## src/rtl/mlp_batch_evaluator_pkg.sv

```systemverilog
// Shared state encoding and width helpers for the MLP batch evaluator.
package mlp_eval_pkg;

   typedef enum logic [2:0] {
      IDLE,
      CLEAR,
      START,
      WAIT,
      SCORE,
      REPORT
   } state_t;

   // Bits needed to hold values 0..n-1, never less than one bit.
   function automatic int clog2_min1(input int n);
      return (n <= 2) ? 1 : $clog2(n);
   endfunction

endpackage

```

## src/rtl/mlp_batch_evaluator_if.sv

```systemverilog
// Labelled-sample stream between a sample source and the evaluator.
interface mlp_batch_evaluator_if #(
   parameter int NUM_FEATURES  = 4,
   parameter int FP_TOTAL_BITS = 16,
   parameter int LABEL_W       = 2
) ();
   logic                                  s_valid;
   logic                                  s_ready;
   logic [NUM_FEATURES*FP_TOTAL_BITS-1:0] s_x;
   logic [LABEL_W-1:0]                    s_label;
   logic                                  s_last;

   modport master (output s_valid, s_x, s_label, s_last, input s_ready);
   modport slave  (input s_valid, s_x, s_label, s_last, output s_ready);
endinterface

```

## src/rtl/mlp_batch_evaluator_argmax.sv

```systemverilog
// Sequential signed arg-max: one strict compare per step, ties keep the lower index.
module mlp_argmax_seq #(
   parameter int NUM_CLASSES   = 3,
   parameter int FP_TOTAL_BITS = 16,
   parameter int LABEL_W       = 2
) (
   input  logic                                 clk,
   input  logic                                 reset,
   input  logic                                 i_load,
   input  logic                                 i_step,
   input  logic [NUM_CLASSES*FP_TOTAL_BITS-1:0] i_scores,
   output logic                                 o_busy,
   output logic                                 o_last,
   output logic [LABEL_W-1:0]                   o_best
);
   localparam logic [LABEL_W-1:0] LAST_IDX = LABEL_W'(NUM_CLASSES - 1);

   logic [NUM_CLASSES*FP_TOTAL_BITS-1:0] r_scores;
   logic signed [FP_TOTAL_BITS-1:0]      r_best_val;
   logic [LABEL_W-1:0]                   r_best_idx;
   logic [LABEL_W-1:0]                   r_idx;
   logic                                 r_busy;
   logic signed [FP_TOTAL_BITS-1:0]      w_cand;
   logic                                 w_gt;

   assign w_cand = r_scores[r_idx*FP_TOTAL_BITS +: FP_TOTAL_BITS];
   assign w_gt   = (w_cand > r_best_val);
   // o_best already includes the compare being made this cycle
   assign o_best = w_gt ? r_idx : r_best_idx;
   assign o_last = (r_idx == LAST_IDX);
   assign o_busy = r_busy;

   // Control: candidate index walks 1..NUM_CLASSES-1, busy until the last compare
   always_ff @(posedge clk or posedge reset) begin
      if (reset) begin
         r_busy <= 1'b0;
         r_idx  <= '0;
      end else if (i_load) begin
         r_busy <= 1'b1;
         r_idx  <= LABEL_W'(1);
      end else if (i_step && r_busy) begin
         if (o_last) r_busy <= 1'b0;
         else        r_idx  <= r_idx + 1'b1;
      end
   end

   // Data: captured scores and running winner, seeded with class 0
   always_ff @(posedge clk) begin
      if (i_load) begin
         r_scores   <= i_scores;
         r_best_val <= i_scores[FP_TOTAL_BITS-1:0];
         r_best_idx <= '0;
      end else if (i_step && r_busy) begin
         if (w_gt) r_best_val <= w_cand;
         r_best_idx <= o_best;
      end
   end
endmodule

```

## src/rtl/mlp_batch_evaluator.sv

```systemverilog
// Scores labelled samples through one MLP instance and keeps per-batch accuracy counters.
module mlp_batch_evaluator
   import mlp_eval_pkg::*;
#(
   parameter int NUM_FEATURES   = 4,
   parameter int NUM_CLASSES    = 3,
   parameter int FP_TOTAL_BITS  = 16,
   parameter int BATCH_SIZE     = 30,
   parameter int TIMEOUT_CYCLES = 1024,
   parameter int LABEL_W        = clog2_min1(NUM_CLASSES),
   parameter int CNT_W          = clog2_min1(BATCH_SIZE + 1)
) (
   input  logic                                  clk,
   input  logic                                  reset,
   input  logic                                  batch_clear,
   mlp_batch_evaluator_if.slave                  s_if,
   output logic                                  mlp_clear,
   output logic                                  mlp_start,
   output logic [NUM_FEATURES*FP_TOTAL_BITS-1:0] mlp_x,
   input  logic                                  mlp_done,
   input  logic [NUM_CLASSES*FP_TOTAL_BITS-1:0]  mlp_out,
   output logic                                  pred_valid,
   output logic [LABEL_W-1:0]                    pred_class,
   output logic                                  pred_correct,
   output logic                                  pred_timeout,
   output logic [CNT_W-1:0]                      sample_count,
   output logic [CNT_W-1:0]                      correct_count,
   output logic                                  batch_done
);
   localparam int                TMR_W    = clog2_min1(TIMEOUT_CYCLES + 1);
   localparam bit                TMO_EN   = (TIMEOUT_CYCLES > 0);
   localparam logic [TMR_W-1:0]  TMR_LAST = TMR_W'((TIMEOUT_CYCLES > 0) ? TIMEOUT_CYCLES - 1 : 0);

   state_t                                r_state, w_state_nxt;
   logic [TMR_W-1:0]                      r_timer;
   logic [NUM_FEATURES*FP_TOTAL_BITS-1:0] r_x;
   logic [LABEL_W-1:0]                    r_label;
   logic                                  r_last;
   logic [LABEL_W-1:0]                    r_pred_class;
   logic                                  r_pred_correct, r_pred_timeout;
   logic [CNT_W-1:0]                      r_sample_count, r_correct_count;
   logic                                  r_batch_done;
   logic [CNT_W-1:0]                      w_cnt_nxt;
   logic                                  w_s_ready, w_accept, w_load, w_step, w_timeout, w_finish;
   logic                                  w_mlp_clear, w_mlp_start, w_pred_valid;
   logic                                  w_am_busy, w_am_last;
   logic [LABEL_W-1:0]                    w_am_best;

   mlp_argmax_seq #(
      .NUM_CLASSES   (NUM_CLASSES),
      .FP_TOTAL_BITS (FP_TOTAL_BITS),
      .LABEL_W       (LABEL_W)
   ) u_argmax (
      .clk      (clk),
      .reset    (reset),
      .i_load   (w_load),
      .i_step   (w_step),
      .i_scores (mlp_out),
      .o_busy   (w_am_busy),
      .o_last   (w_am_last),
      .o_best   (w_am_best)
   );

   // Next state and strobes; batch_clear overrides everything and aborts the sample
   always_comb begin
      w_state_nxt  = r_state;
      w_s_ready    = 1'b0;
      w_accept     = 1'b0;
      w_load       = 1'b0;
      w_step       = 1'b0;
      w_timeout    = 1'b0;
      w_finish     = 1'b0;
      w_mlp_clear  = 1'b0;
      w_mlp_start  = 1'b0;
      w_pred_valid = 1'b0;
      case (r_state)
         IDLE: begin
            w_s_ready = !reset && !r_batch_done && !batch_clear;
            w_accept  = w_s_ready && s_if.s_valid;
            if (w_accept) w_state_nxt = CLEAR;
         end
         CLEAR: begin
            w_mlp_clear = 1'b1;
            w_state_nxt = START;
         end
         START: begin
            w_mlp_start = 1'b1;
            w_state_nxt = WAIT;
         end
         WAIT: begin
            if (mlp_done) begin
               w_load      = 1'b1;
               w_state_nxt = SCORE;
            end else if (TMO_EN && (r_timer == TMR_LAST)) begin
               w_timeout   = 1'b1;
               w_state_nxt = REPORT;
            end
         end
         SCORE: begin
            w_step = w_am_busy;
            if (w_am_busy && w_am_last) begin
               w_finish    = 1'b1;
               w_state_nxt = REPORT;
            end
         end
         REPORT: begin
            w_pred_valid = 1'b1;
            w_state_nxt  = IDLE;
         end
         default: w_state_nxt = IDLE;
      endcase
      if (batch_clear) begin
         w_state_nxt  = IDLE;
         w_load       = 1'b0;
         w_step       = 1'b0;
         w_timeout    = 1'b0;
         w_finish     = 1'b0;
         w_mlp_start  = 1'b0;
         w_pred_valid = 1'b0;
         // the MLP may be mid-computation, so reset it as well
         if (r_state inside {START, WAIT, SCORE}) w_mlp_clear = 1'b1;
      end
   end

   // State register
   always_ff @(posedge clk or posedge reset) begin
      if (reset) r_state <= IDLE;
      else       r_state <= w_state_nxt;
   end

   // Done timer: zeroed while starting the MLP, counts every WAIT cycle
   always_ff @(posedge clk or posedge reset) begin
      if (reset)                r_timer <= '0;
      else if (r_state == START) r_timer <= '0;
      else if (r_state == WAIT)  r_timer <= r_timer + TMR_W'(1);
   end

   // Sample capture on handshake; features stay on mlp_x until the next accept
   always_ff @(posedge clk or posedge reset) begin
      if (reset) begin
         r_x     <= '0;
         r_label <= '0;
         r_last  <= 1'b0;
      end else if (w_accept) begin
         r_x     <= s_if.s_x;
         r_label <= s_if.s_label;
         r_last  <= s_if.s_last;
      end
   end

   // Prediction result, loaded on entry to REPORT and held until the next one
   always_ff @(posedge clk or posedge reset) begin
      if (reset) begin
         r_pred_class   <= '0;
         r_pred_correct <= 1'b0;
         r_pred_timeout <= 1'b0;
      end else if (w_finish) begin
         r_pred_class   <= w_am_best;
         r_pred_correct <= (w_am_best == r_label);
         r_pred_timeout <= 1'b0;
      end else if (w_timeout) begin
         r_pred_class   <= '0;
         r_pred_correct <= 1'b0;
         r_pred_timeout <= 1'b1;
      end
   end

   assign w_cnt_nxt = r_sample_count + CNT_W'(1);

   // Batch counters and sticky batch_done; batch_done blocks intake, so counts cannot pass BATCH_SIZE
   always_ff @(posedge clk or posedge reset) begin
      if (reset) begin
         r_sample_count  <= '0;
         r_correct_count <= '0;
         r_batch_done    <= 1'b0;
      end else if (batch_clear) begin
         r_sample_count  <= '0;
         r_correct_count <= '0;
         r_batch_done    <= 1'b0;
      end else if (w_pred_valid) begin
         r_sample_count  <= w_cnt_nxt;
         r_correct_count <= r_correct_count + CNT_W'(r_pred_correct);
         if ((w_cnt_nxt == CNT_W'(BATCH_SIZE)) || r_last) r_batch_done <= 1'b1;
      end
   end

   assign s_if.s_ready  = w_s_ready;
   assign mlp_clear     = w_mlp_clear;
   assign mlp_start     = w_mlp_start;
   assign mlp_x         = r_x;
   assign pred_valid    = w_pred_valid;
   assign pred_class    = r_pred_class;
   assign pred_correct  = r_pred_correct;
   assign pred_timeout  = r_pred_timeout;
   assign sample_count  = r_sample_count;
   assign correct_count = r_correct_count;
   assign batch_done    = r_batch_done;
endmodule
```

## src/flat_wrapper.sv

```systemverilog
// flat-port wrapper written by rule: the top's interface ports become plain ports
module mlp_batch_evaluator_flat import mlp_eval_pkg::*;
#(
   parameter int NUM_FEATURES   = 4,
   parameter int NUM_CLASSES    = 3,
   parameter int FP_TOTAL_BITS  = 16,
   parameter int BATCH_SIZE     = 30,
   parameter int TIMEOUT_CYCLES = 1024,
   parameter int LABEL_W        = clog2_min1(NUM_CLASSES),
   parameter int CNT_W          = clog2_min1(BATCH_SIZE + 1)
)
  (clk, reset, batch_clear, mlp_clear, mlp_start, mlp_x, mlp_done, mlp_out, pred_valid, pred_class, pred_correct, pred_timeout, sample_count, correct_count, batch_done, s_if_s_valid, s_if_s_x, s_if_s_label, s_if_s_last, s_if_s_ready);
  mlp_batch_evaluator_if #(.NUM_FEATURES(NUM_FEATURES), .FP_TOTAL_BITS(FP_TOTAL_BITS), .LABEL_W(LABEL_W)) s_if_i ();
  input  logic clk;
  input  logic reset;
  input  logic batch_clear;
  output logic mlp_clear;
  output logic mlp_start;
  output logic [NUM_FEATURES*FP_TOTAL_BITS-1:0] mlp_x;
  input  logic mlp_done;
  input  logic [NUM_CLASSES*FP_TOTAL_BITS-1:0] mlp_out;
  output logic pred_valid;
  output logic [LABEL_W-1:0] pred_class;
  output logic pred_correct;
  output logic pred_timeout;
  output logic [CNT_W-1:0] sample_count;
  output logic [CNT_W-1:0] correct_count;
  output logic batch_done;
  input wire logic [$bits(s_if_i.s_valid)-1:0] s_if_s_valid;
  input wire logic [$bits(s_if_i.s_x)-1:0] s_if_s_x;
  input wire logic [$bits(s_if_i.s_label)-1:0] s_if_s_label;
  input wire logic [$bits(s_if_i.s_last)-1:0] s_if_s_last;
  output wire logic [$bits(s_if_i.s_ready)-1:0] s_if_s_ready;
  assign s_if_i.s_valid = s_if_s_valid;
  assign s_if_i.s_x = s_if_s_x;
  assign s_if_i.s_label = s_if_s_label;
  assign s_if_i.s_last = s_if_s_last;
  assign s_if_s_ready = s_if_i.s_ready;
  mlp_batch_evaluator #(.NUM_FEATURES(NUM_FEATURES), .NUM_CLASSES(NUM_CLASSES), .FP_TOTAL_BITS(FP_TOTAL_BITS), .BATCH_SIZE(BATCH_SIZE), .TIMEOUT_CYCLES(TIMEOUT_CYCLES), .LABEL_W(LABEL_W), .CNT_W(CNT_W)) u_core (.clk(clk), .reset(reset), .batch_clear(batch_clear), .s_if(s_if_i), .mlp_clear(mlp_clear), .mlp_start(mlp_start), .mlp_x(mlp_x), .mlp_done(mlp_done), .mlp_out(mlp_out), .pred_valid(pred_valid), .pred_class(pred_class), .pred_correct(pred_correct), .pred_timeout(pred_timeout), .sample_count(sample_count), .correct_count(correct_count), .batch_done(batch_done));
endmodule
```

## config.mk

```make
export PLATFORM = asap7
export DESIGN_NAME = mlp_batch_evaluator_flat
export DESIGN_NICKNAME = d
export VERILOG_FILES = /design/src/rtl/mlp_batch_evaluator_pkg.sv /design/src/rtl/mlp_batch_evaluator_if.sv /design/src/rtl/mlp_batch_evaluator_argmax.sv /design/src/rtl/mlp_batch_evaluator.sv /design/src/flat_wrapper.sv
export SDC_FILE = /design/constraint.sdc
export NUM_CORES = 1
export LEC_CHECK = 0
export BUFFER_PORTS_ARGS = -buffer_cell BUFx2_ASAP7_75t_R
export CAP_MARGIN = 20
export CORE_MARGIN = 1.5
export CORE_UTILIZATION = 50
export CORNER = TC
export CTS_CLUSTER_DIAMETER = 15
export CTS_CLUSTER_SIZE = 16
export DETAILED_ROUTE_END_ITERATION = 8
export PLACE_DENSITY = 0.78
export SYNTH_ARGS = -nofsm -noshare
export SYNTH_HDL_FRONTEND = slang
export SYNTH_SLANG_ARGS = --single-unit
```

## constraint.sdc

```tcl
# times in ps, capacitances in fF
create_clock -name clk -period 610 [get_ports clk]
set_input_delay 91.5 -clock clk [delete_from_list [all_inputs] [get_ports clk]]
set_output_delay 91.5 -clock clk [all_outputs]
set_load 2 [all_outputs]
```

==> results of run 1 <==
through the flow:
| step | setup slack [ps] | hold WS, ps | utilization |
|---|---|---|---|
| 2_1_floorplan | 130 | 52.3 | - |
| 3_3_place_gp | 121 | 53.7 | 0.595 |
| 3_5_place_dp | 115 | 54.1 | 0.595 |
| 4_1_cts | 107 | 23.3 | 0.621 |
| 5_1_grt | 89.4 | 21.0 | 0.621 |
| 6_report | 101 | 27.1 | 0.621 |
metal layers:
metal  vias up  track usage
M4         129       0.0294
M6           0            0
M2        4739        0.211
M7           -            0
M3         579        0.166
M5           0       0.0364
M1        3416            -
logic make-up (layout without fill, tap and decap cells):
group	Yosys count	after routing	share of synthesized area
AOI/OAI and AO/OA	301	301	0.254
xor gates and xnor gates	8	8	0.0107
adders and majority gates	5	5	0.00550
buffers and inverters	201	393	0.0906
DFF	165	165	0.476
other	1	99	0.000366
and+or+nand+nor	215	215	0.163
power breakdown:
part | switching (mW) | leakage (nW) | internal [mW] | total [mW]
clock | 0.136 | 7.26 | 0.140 | 0.276
sequential | 0.0762 | 32.3 | 0.536 | 0.612
combinational | 0.390 | 69.8 | 0.416 | 0.806
total | 0.602 | 109 | 1.09 | 1.69
cell usage in the layout, fill, tap and decap left out, types with 35 or more instances in the layout:
master / netlist / layout
AO21x1: 132 / 132
OA211x2: 35 / 35
OA21x2: 83 / 83
BUFx2: 40 / 202
OR3x1: 44 / 44
DFFHQNx1: 66 / 66
AND2x2: 41 / 41
INVx1: 148 / 147
DFFASRHQNx1: 99 / 99
TIEHIx1: 1 / 99
NAND2x1: 38 / 38
final timing paths:
path,endpoint,slack [ps]
worst max-delay path,u_core.u_argmax.r_best_val[10],101
worst min-delay path,u_core.u_argmax.r_scores[40],27
worst max register to register,u_core.u_argmax.r_best_val[10],101
worst min register to register,u_core.u_argmax.r_scores[1],54
max in group asynchronous,u_core.r_timer[3],425
min in group asynchronous,u_core.mlp_x[59],37
worst max-delay path: stages (launching register included):
cell         delay, ps
DFFASRHQNx1         61
BUFx3               50
NAND2x1             28
OA211x2             37
OR3x1               20
AND4x2              40
AND5x2              45
AO32x1              27
AO21x2              37
OAI21x1             50
OA211x2             70
AO21x2              26
registers in the layout (all words and copies together) (netlist names), 2 cells and up:
name,count
u_core.r_state,3
u_core.u_argmax.r_best_idx,2
u_core.mlp_x,64
u_core.correct_count,5
u_core.pred_class,2
u_core.u_argmax.r_best_val,16
u_core.sample_count,5
u_core.u_argmax.r_idx,2
u_core.r_timer,11
u_core.r_label,2
u_core.u_argmax.r_scores,48
final cells by class:
cell class	instances	area, um2
Tap cell	112	3.27
Tie cell	99	4.33
Timing Repair Buffer	212	15.7
Clock buffer	19	3.75
Inverter	149	6.56
Clock inverter	13	2.39
Fill cell	1273	88.2
Multi-Input combinational cell	529	51.7
Sequential cell	165	56.8
==> results_dict.tcl, run 1 <==
set metrics [dict create \
    synth_top_cell_by_area "DFFASRHQNx1" \
    crit_start "u_core.u_argmax.r_idx[0]" \
    yosys_warnings 1 \
    coreArea_um2 233 \
    fin_skew_ps 6.21 \
    die_x_um 18.5 \
    synth_most_common_cell "INVx1" \
    rsz0062_at_grt "false" \
    vias_per_cell 6.83 \
    cts_setup_buffers 0 \
    critPathKind "reg2reg" \
    leakage_nw 109 \
    total_power_mw 1.69 \
    clockBufferDepth 2 \
    placed_area_um2 138 \
    hold_violations 0 \
    num_antenna_cells 0 \
    grt_max_degree 69 \
    synth_top_area_share 0.314 \
    drt_first_pass_iters 4 \
    cp-start-kind "flip-flop" \
    drc 0 \
    setup_tns_ps 0 \
    postLayoutCellArea_um2 145 \
    slew-limit-headroom 0.405 \
    hp-start "mlp_out[40]" \
    cts_inserted_buffers 17 \
    fin_cells 1298 \
    wl_m3_um 1170 \
    dieArea_um2 340 \
    cts_tree "done" \
    clk_pin_slew_ps 18 \
    async_reset_ff_frac 0.600 \
    worst_ir_drop_vdd_v 0.00431 \
    maxSlewViolCount 0 \
    cts.htree.levels 4 \
    setup_viol 0 \
    numClockSinks 165 \
    ys_seq_area_frac 0.476 \
    pin_count 203 \
    synth_common_cells "INVx1, AO21x1, DFFASRHQNx1" \
    hold_depth 2 \
    ctsResizeCount 0 \
    synth_seq_cells 165 \
    antenna_left 0 \
    route.layer.m2.wl_um 968 \
    io_buffer_count 202 \
    dp_hpwl_um 1910 \
    p_per_area_mw_per_mm2 11700 \
    synthToLayoutAreaGrowth_pct 21.1 \
    syn_area_per_cell_um2 0.133 \
    min_period_ps 509 \
    reg2regPathDepth 11 \
    dr.max_layer_used "M5" \
    maxCapViolCount 0 \
    grt_pass1_wl_um 4010 \
    gp_congestion 0.556 \
    layout.nets 1293 \
    dr.first_iter.drc_count 292 \
    std_cell_rows 56 \
    routed_wl_um 2580 \
    worstMarginPinSlew_ps 191 \
    die_h_um 18.5 \
    ys_types 38 \
    end_kind "flip-flop" \
    layout-drive-gt1-share 0.379 \
    fmax_mhz 1970 \
    status "completed" \
    yosys-top-cells-area "DFFASRHQNx1, DFFHQNx1, AO21x1, OA21x2, INVx1" \
    dp.cells 1266 \
    avgRoutedWirePerCell_um 1.99 \
    wl_m4_um 282 \
    grt_usage 0.0896 \
    grt_pass1_vias 7872 \
    period_share 0.834 \
    worstHoldPathType "in2reg" \
    synth_cells 896 \
    ctsHoldBuffers 0 \
    r2r-start "u_core.u_argmax.r_idx[0]" \
    critPathRequiredTime_ps 687 \
    start_util 0.513 \
    cts-root-buf "BUFx4" \
    clock_latency_ps 85 \
    path_max_fanout 35 \
    syn_area_um2 119 \
    synth_flop_cell "DFFASRHQNx1" \
    cp.arrival_ps 586 \
    overflow 0 \
    num_vias 8863 \
]
No activity file was read; power rests on OpenSTA's default activity.
==> run 2: changes to the inputs <==
==> constraint.sdc (replaced) <==
# times in ps, capacitances in fF
create_clock -name clk -period 457 [get_ports clk]
set_input_delay 68.55 -clock clk [delete_from_list [all_inputs] [get_ports clk]]
set_output_delay 68.55 -clock clk [all_outputs]
set_load 2 [all_outputs]
==> run 2 against run 1 <==
Net effect:
- flip-flop and latch count unchanged
- cell count increased by 2.0%
- critical path depth unchanged
- combinational power increased by 36%
- sequential share of layout area decreased by 0.36 points
- clock power increased by 33%
- utilization increased by 0.57 points
- global-route usage about the same
- hold slack got worse by 22 ps
- critical path type unchanged
- largest cell class unchanged
==> results_dict.tcl, run 2 (synthesis results as in run 1) <==
set metrics [dict create \
    ctsResizeCount 0 \
    num_vias 8934 \
    slowest_stage "DFFASRHQNx1" \
    io_buffer_count 202 \
    critPathKind "reg2reg" \
    pin_count 203 \
    grt_usage 0.0900 \
    fmax_mhz 2250 \
    dr.first_iter.drc_count 223 \
    path_max_fanout 24 \
    postLayoutCellArea_um2 146 \
    avgRoutedWirePerCell_um 1.98 \
    antenna_left 0 \
    layout.nets 1319 \
    clock_latency_ps 86 \
    setup_tns_ps 0 \
    worstHoldPathType "in2reg" \
    num_antenna_cells 0 \
    maxCapViolCount 0 \
    largest_reg_flops 64 \
    clockBufferDepth 2 \
    maxSlewViolCount 0 \
    hold_violations 0 \
    overflow 0 \
    setup_viol 0 \
    reg2reg_slack_ps 12 \
    crit_chain "BUFx3 > OA211x2 > OR3x1 > AND4x2 > AND5x2 > AO32x1 > AO21x2 > BUFx3 > AO21x1 > OA211x2 > AO22x2" \
    wl_m3_um 1200 \
    start_util 0.513 \
    worst_ir_drop_vdd_v 0.00507 \
    leakage_nw 112 \
    p_per_area_mw_per_mm2 15600 \
    cpPeakStageDelay_ps 65 \
    gp_congestion 0.561 \
    min_period_ps 445 \
    fillers 1267 \
    placed_area_um2 139 \
    die_h_um 18.5 \
    dp_hpwl_um 1950 \
    period_share 0.974 \
    grt_pass1_vias 8027 \
    cts_inserted_buffers 17 \
    synthToLayoutAreaGrowth_pct 22.2 \
    coreArea_um2 233 \
    reg2regPathDepth 11 \
    cp-start-kind "flip-flop" \
    cts_tree "done" \
    routed_wl_um 2620 \
    wl_m4_um 287 \
    route.layer.m2.wl_um 954 \
    status "completed" \
    slew-limit-headroom 0.439 \
    final_common_cell "BUFx2" \
    fin_skew_ps 6.52 \
    end_kind "flip-flop" \
    cts.htree.levels 4 \
    worstMarginPinSlew_ps 180 \
    numClockSinks 165 \
    vias_per_cell 6.75 \
    rsz0062_at_grt "false" \
    cp.arrival_ps 521 \
    clk_pin_slew_ps 18 \
    grt_max_degree 101 \
    critPathRequiredTime_ps 533 \
    layout_common_cells "BUFx2, INVx1, AO21x1, DFFASRHQNx1, TIEHIx1" \
    drt_first_pass_iters 4 \
    std_cell_rows 56 \
    layout-drive-gt1-share 0.392 \
    die_x_um 18.5 \
    drc 0 \
    grt_pass1_wl_um 4000 \
    dieArea_um2 340 \
    cts-root-buf "BUFx4" \
    hold_depth 2 \
]
[run 2: cell count changes in the layout (fill, tap and decap cells not counted), sizes merged]
cell,previous run,this run
CKINVDC,5,1
INV,157,159
BUF,231,259
[run 2: worst max-delay path: cells and delay by family, from the launching register on]
kind | cells | cell delay (ps)
buffers and inverters | 2 | 72
AOI/OAI and AO/OA | 6 | 206
DFF | 1 | 65
and+or+nand+nor | 3 | 86
[run 2: path summary, 6_finish.rpt]
path | from | end
worst min-delay path | s_if_s_x[38] | u_core.mlp_x[38]
worst min register to register | u_core.u_argmax.r_scores[8] | u_core.u_argmax.r_scores[8]
worst max-delay path | u_core.u_argmax.r_idx[1] | u_core.pred_correct
min in group asynchronous | reset | u_core.r_state[1]
worst max register to register | u_core.u_argmax.r_idx[1] | u_core.pred_correct
max in group asynchronous | reset | u_core.mlp_x[14]
[run 2: layer usage]
layer	part of all wire	up-vias	track usage
M7	0	-	0
M6	0	0	0
M5	0.067	0	0.0427
M4	0.11	130	0.0265
M3	0.46	580	0.165
M2	0.36	4756	0.212
M1	-	3468	-
[run 2: layout make-up]
cell class / instances / area [um2] / area share
tap: 112 / 3.27 / 0.0224
tie: 99 / 4.33 / 0.0297
timing repair buffer: 238 / 17.9 / 0.122
clock buffer: 21 / 3.99 / 0.0274
clock inverter: 11 / 1.33 / 0.00910
inverter: 149 / 6.56 / 0.0450
multi-input combinational: 529 / 51.7 / 0.355
sequential: 165 / 56.8 / 0.389
[run 2: what timing repair did]
item                      CTS  global route
hold buffers                1            16
hold endpoints to repair    1            16
setup buffers               0             0
[run 2: where the power goes]
group	switching [mW]	leakage, nW	internal [mW]	total, mW
clock network	0.175	7.28	0.193	0.368
logic	0.526	72.7	0.569	1.10
registers	0.0989	32.3	0.716	0.815
[run 2: stage by stage]
stage	instances	utilization	total power [mW]	worst slack, ps	hold slack (ps)
final	1324	0.627	2.28	12.1	5.15
after CTS	1308	0.622	2.28	15.1	0.232
after floorplan	994	-	1.73	23.0	52.3
after global placement	1275	0.599	1.91	28.3	54.0
after global routing	1324	0.627	2.36	4.79	0.0364
after detailed placement	1275	0.599	1.92	24.3	54.6
==> run 3: changes to the inputs <==
--- a/config.mk
+++ b/config.mk
@@ -8,12 +8,13 @@
 export BUFFER_PORTS_ARGS = -buffer_cell BUFx2_ASAP7_75t_R
 export CAP_MARGIN = 20
 export CORE_MARGIN = 1.5
-export CORE_UTILIZATION = 50
+export CORE_UTILIZATION = 51
 export CORNER = TC
+export CTS_BUF_LIST = BUFx4_ASAP7_75t_R BUFx8_ASAP7_75t_R
 export CTS_CLUSTER_DIAMETER = 15
 export CTS_CLUSTER_SIZE = 16
 export DETAILED_ROUTE_END_ITERATION = 8
-export PLACE_DENSITY = 0.78
+export PLACE_DENSITY = 0.79
 export SYNTH_ARGS = -nofsm -noshare
 export SYNTH_HDL_FRONTEND = slang
 export SYNTH_SLANG_ARGS = --single-unit
==> run 3 against run 2 <==
Net effect:
- setup slack better by 0.34 ps
- design area down 0.83%
- maximum frequency about the same
- global-route usage up 0.13 points
- critical path depth up 1
- critical endpoint unchanged
- wire length down 0.92%
- clock power down 12%
- clock skew up 1.0 ps
- largest power group unchanged
- die area down 1.6%
- critical path type unchanged
- register-to-register slack about the same
- sequential share of layout area up 0.33 points
==> results_dict.tcl, run 3 (synthesis results as in run 1) <==
set metrics [dict create \
    fmax_mhz 2250 \
    pin_count 203 \
    clock_latency_ps 82 \
    critPathMostFrequentCell "OA211x2" \
    clkPwrFrac 0.144 \
    cts_inserted_buffers 17 \
    leakage_nw 110 \
    grt-busiest-layer "M2" \
    postLayoutCellArea_um2 145 \
    largest_reg_flops 64 \
    worstHoldPathType "in2reg" \
    end_kind "flip-flop" \
    status "completed" \
    holdWs_ps 6.88 \
    cp.arrival_ps 517 \
    overflow 0 \
    min_period_ps 445 \
    cp-start-kind "flip-flop" \
    cts_setup_buffers 0 \
    numClockSinks 165 \
    cts-root-buf "BUFx4" \
    worstMarginPinSlew_ps 194 \
    cts_tree "done" \
    rsz0062_at_grt "false" \
    vias_per_cell 6.80 \
    crit_chain "BUFx4 > NAND2x1 > OA211x2 > AOI21x1 > XNOR2x2 > AND5x2 > AO32x1 > AO21x2 > BUFx3 > AO21x1 > OA211x2 > AO22x2" \
    maxSlewViolCount 0 \
    start_util 0.517 \
    fillers 1258 \
    slew-limit-headroom 0.393 \
    cpPeakStageDelay_ps 70 \
    period_share 0.973 \
    maxCapViolCount 0 \
    num_antenna_cells 0 \
    setup_viol 0 \
    synthToLayoutAreaGrowth_pct 21.2 \
    swShare 0.355 \
    worst_ir_drop_vdd_v 0.00483 \
    grt_pass1_wl_um 4030 \
    fin_skew_ps 7.53 \
    combPwrFrac 0.492 \
    clockBufferDepth 2 \
    setup_tns_ps 0 \
    grt_pass1_vias 7965 \
    hold_violations 0 \
    clk_pin_slew_ps 20 \
    setup_ws_ps 12.4 \
    coreArea_um2 231 \
    layout.nets 1306 \
    layout-drive-gt1-share 0.385 \
    p_seq_frac 0.364 \
    avgRoutedWirePerCell_um 1.98 \
    dp_hpwl_um 1960 \
    grt_usage 0.0913 \
    drt_first_pass_iters 6 \
    placed_area_um2 140 \
    critPathRequiredTime_ps 529 \
    dieArea_um2 335 \
    grt_use_m2 0.220 \
    antenna_left 0 \
    cts.htree.levels 4 \
    slowest_stage "DFFASRHQNx1" \
    fin_util 0.626 \
    m4_usage 0.0270 \
    p_per_area_mw_per_mm2 15500 \
    ctsHoldBuffers 0 \
    drc 0 \
    num_vias 8918 \
    io_buffer_count 202 \
    final_common_cell "BUFx2" \
    critPathKind "reg2reg" \
    dr.first_iter.drc_count 264 \
    std_cell_rows 56 \
    path_max_fanout 23 \
    gp_congestion 0.573 \
    ctsResizeCount 0 \
    routed_wl_um 2590 \
    intPower_mw 1.44 \
    grt_use_m3 0.168 \
    pre_cts_ws_ps 19.9 \
    grt_max_degree 101 \
    layout_common_cells "BUFx2, INVx1, AO21x1, DFFASRHQNx1, TIEHIx1" \
    die_h_um 18.3 \
    switchingPower_mw 0.792 \
    die_x_um 18.3 \
]
run 3: cell types whose count changed in the layout (fill, tap and decap cells not counted), sizes merged:
| cell | change |
|---|---|
| BUF | -14 |
| CKINVDC | +1 |
run 3: power groups by stage:
stage / logic [mW] / clock network [mW] / registers (mW)
2_1_floorplan: 0.912 / 0 / 0.814
3_3_place_gp: 1.08 / 0 / 0.826
3_5_place_dp: 1.09 / 0 / 0.828
4_1_cts: 1.10 / 0.325 / 0.814
5_1_grt: 1.15 / 0.338 / 0.824
6_report: 1.10 / 0.322 / 0.814
run 3: critical path: cells and delay by family, from the launching register on:
| kind | cells | cell delay (ps) |
|---|---|---|
| AOI/OAI and AO/OA | 7 | 204 |
| buffers and inverters | 2 | 82 |
| and+or+nand+nor | 2 | 39 |
| xor gates and xnor gates | 1 | 38 |
| DFF | 1 | 70 |
run 3: final cells by class:
type	count	area, um2	share of cell area
inverters	149	6.56	0.0454
repair buffers	225	17.0	0.118
clock buffers	20	3.35	0.0232
clock inverters	12	1.57	0.0109
multi-input cells	529	51.7	0.358
flip-flops and latches	165	56.8	0.393
well taps	112	3.27	0.0226
tie cells	99	4.33	0.0299
run 3: stage by stage:
step	total power, mW	cells
2_1_floorplan	1.73	994
3_3_place_gp	1.91	1278
3_5_place_dp	1.92	1278
4_1_cts	2.24	1310
5_1_grt	2.31	1311
6_report	2.24	1311
run 3: worst paths after layout:
check	startpoint	slack, ps	cells after the start	endpoint
setup / recovery	u_core.u_argmax.r_idx[0]	12	12	u_core.pred_correct
hold / removal	s_if_s_x[33]	7	2	u_core.mlp_x[33]
setup reg to reg	u_core.u_argmax.r_idx[0]	12	12	u_core.pred_correct
hold reg to reg	u_core.u_argmax.r_scores[1]	54	1	u_core.u_argmax.r_scores[1]
max in group asynchronous	reset	367	3	u_core.u_argmax.r_idx[0]
min in group asynchronous	reset	23	3	u_core.u_argmax.o_busy
run 3: routing by layer:
layer / wire length, um / part of all wire
M5: 148 / 0.057
M6: 0 / 0
M2: 987 / 0.38
M3: 1180 / 0.45
M7: 0 / 0
M4: 280 / 0.11
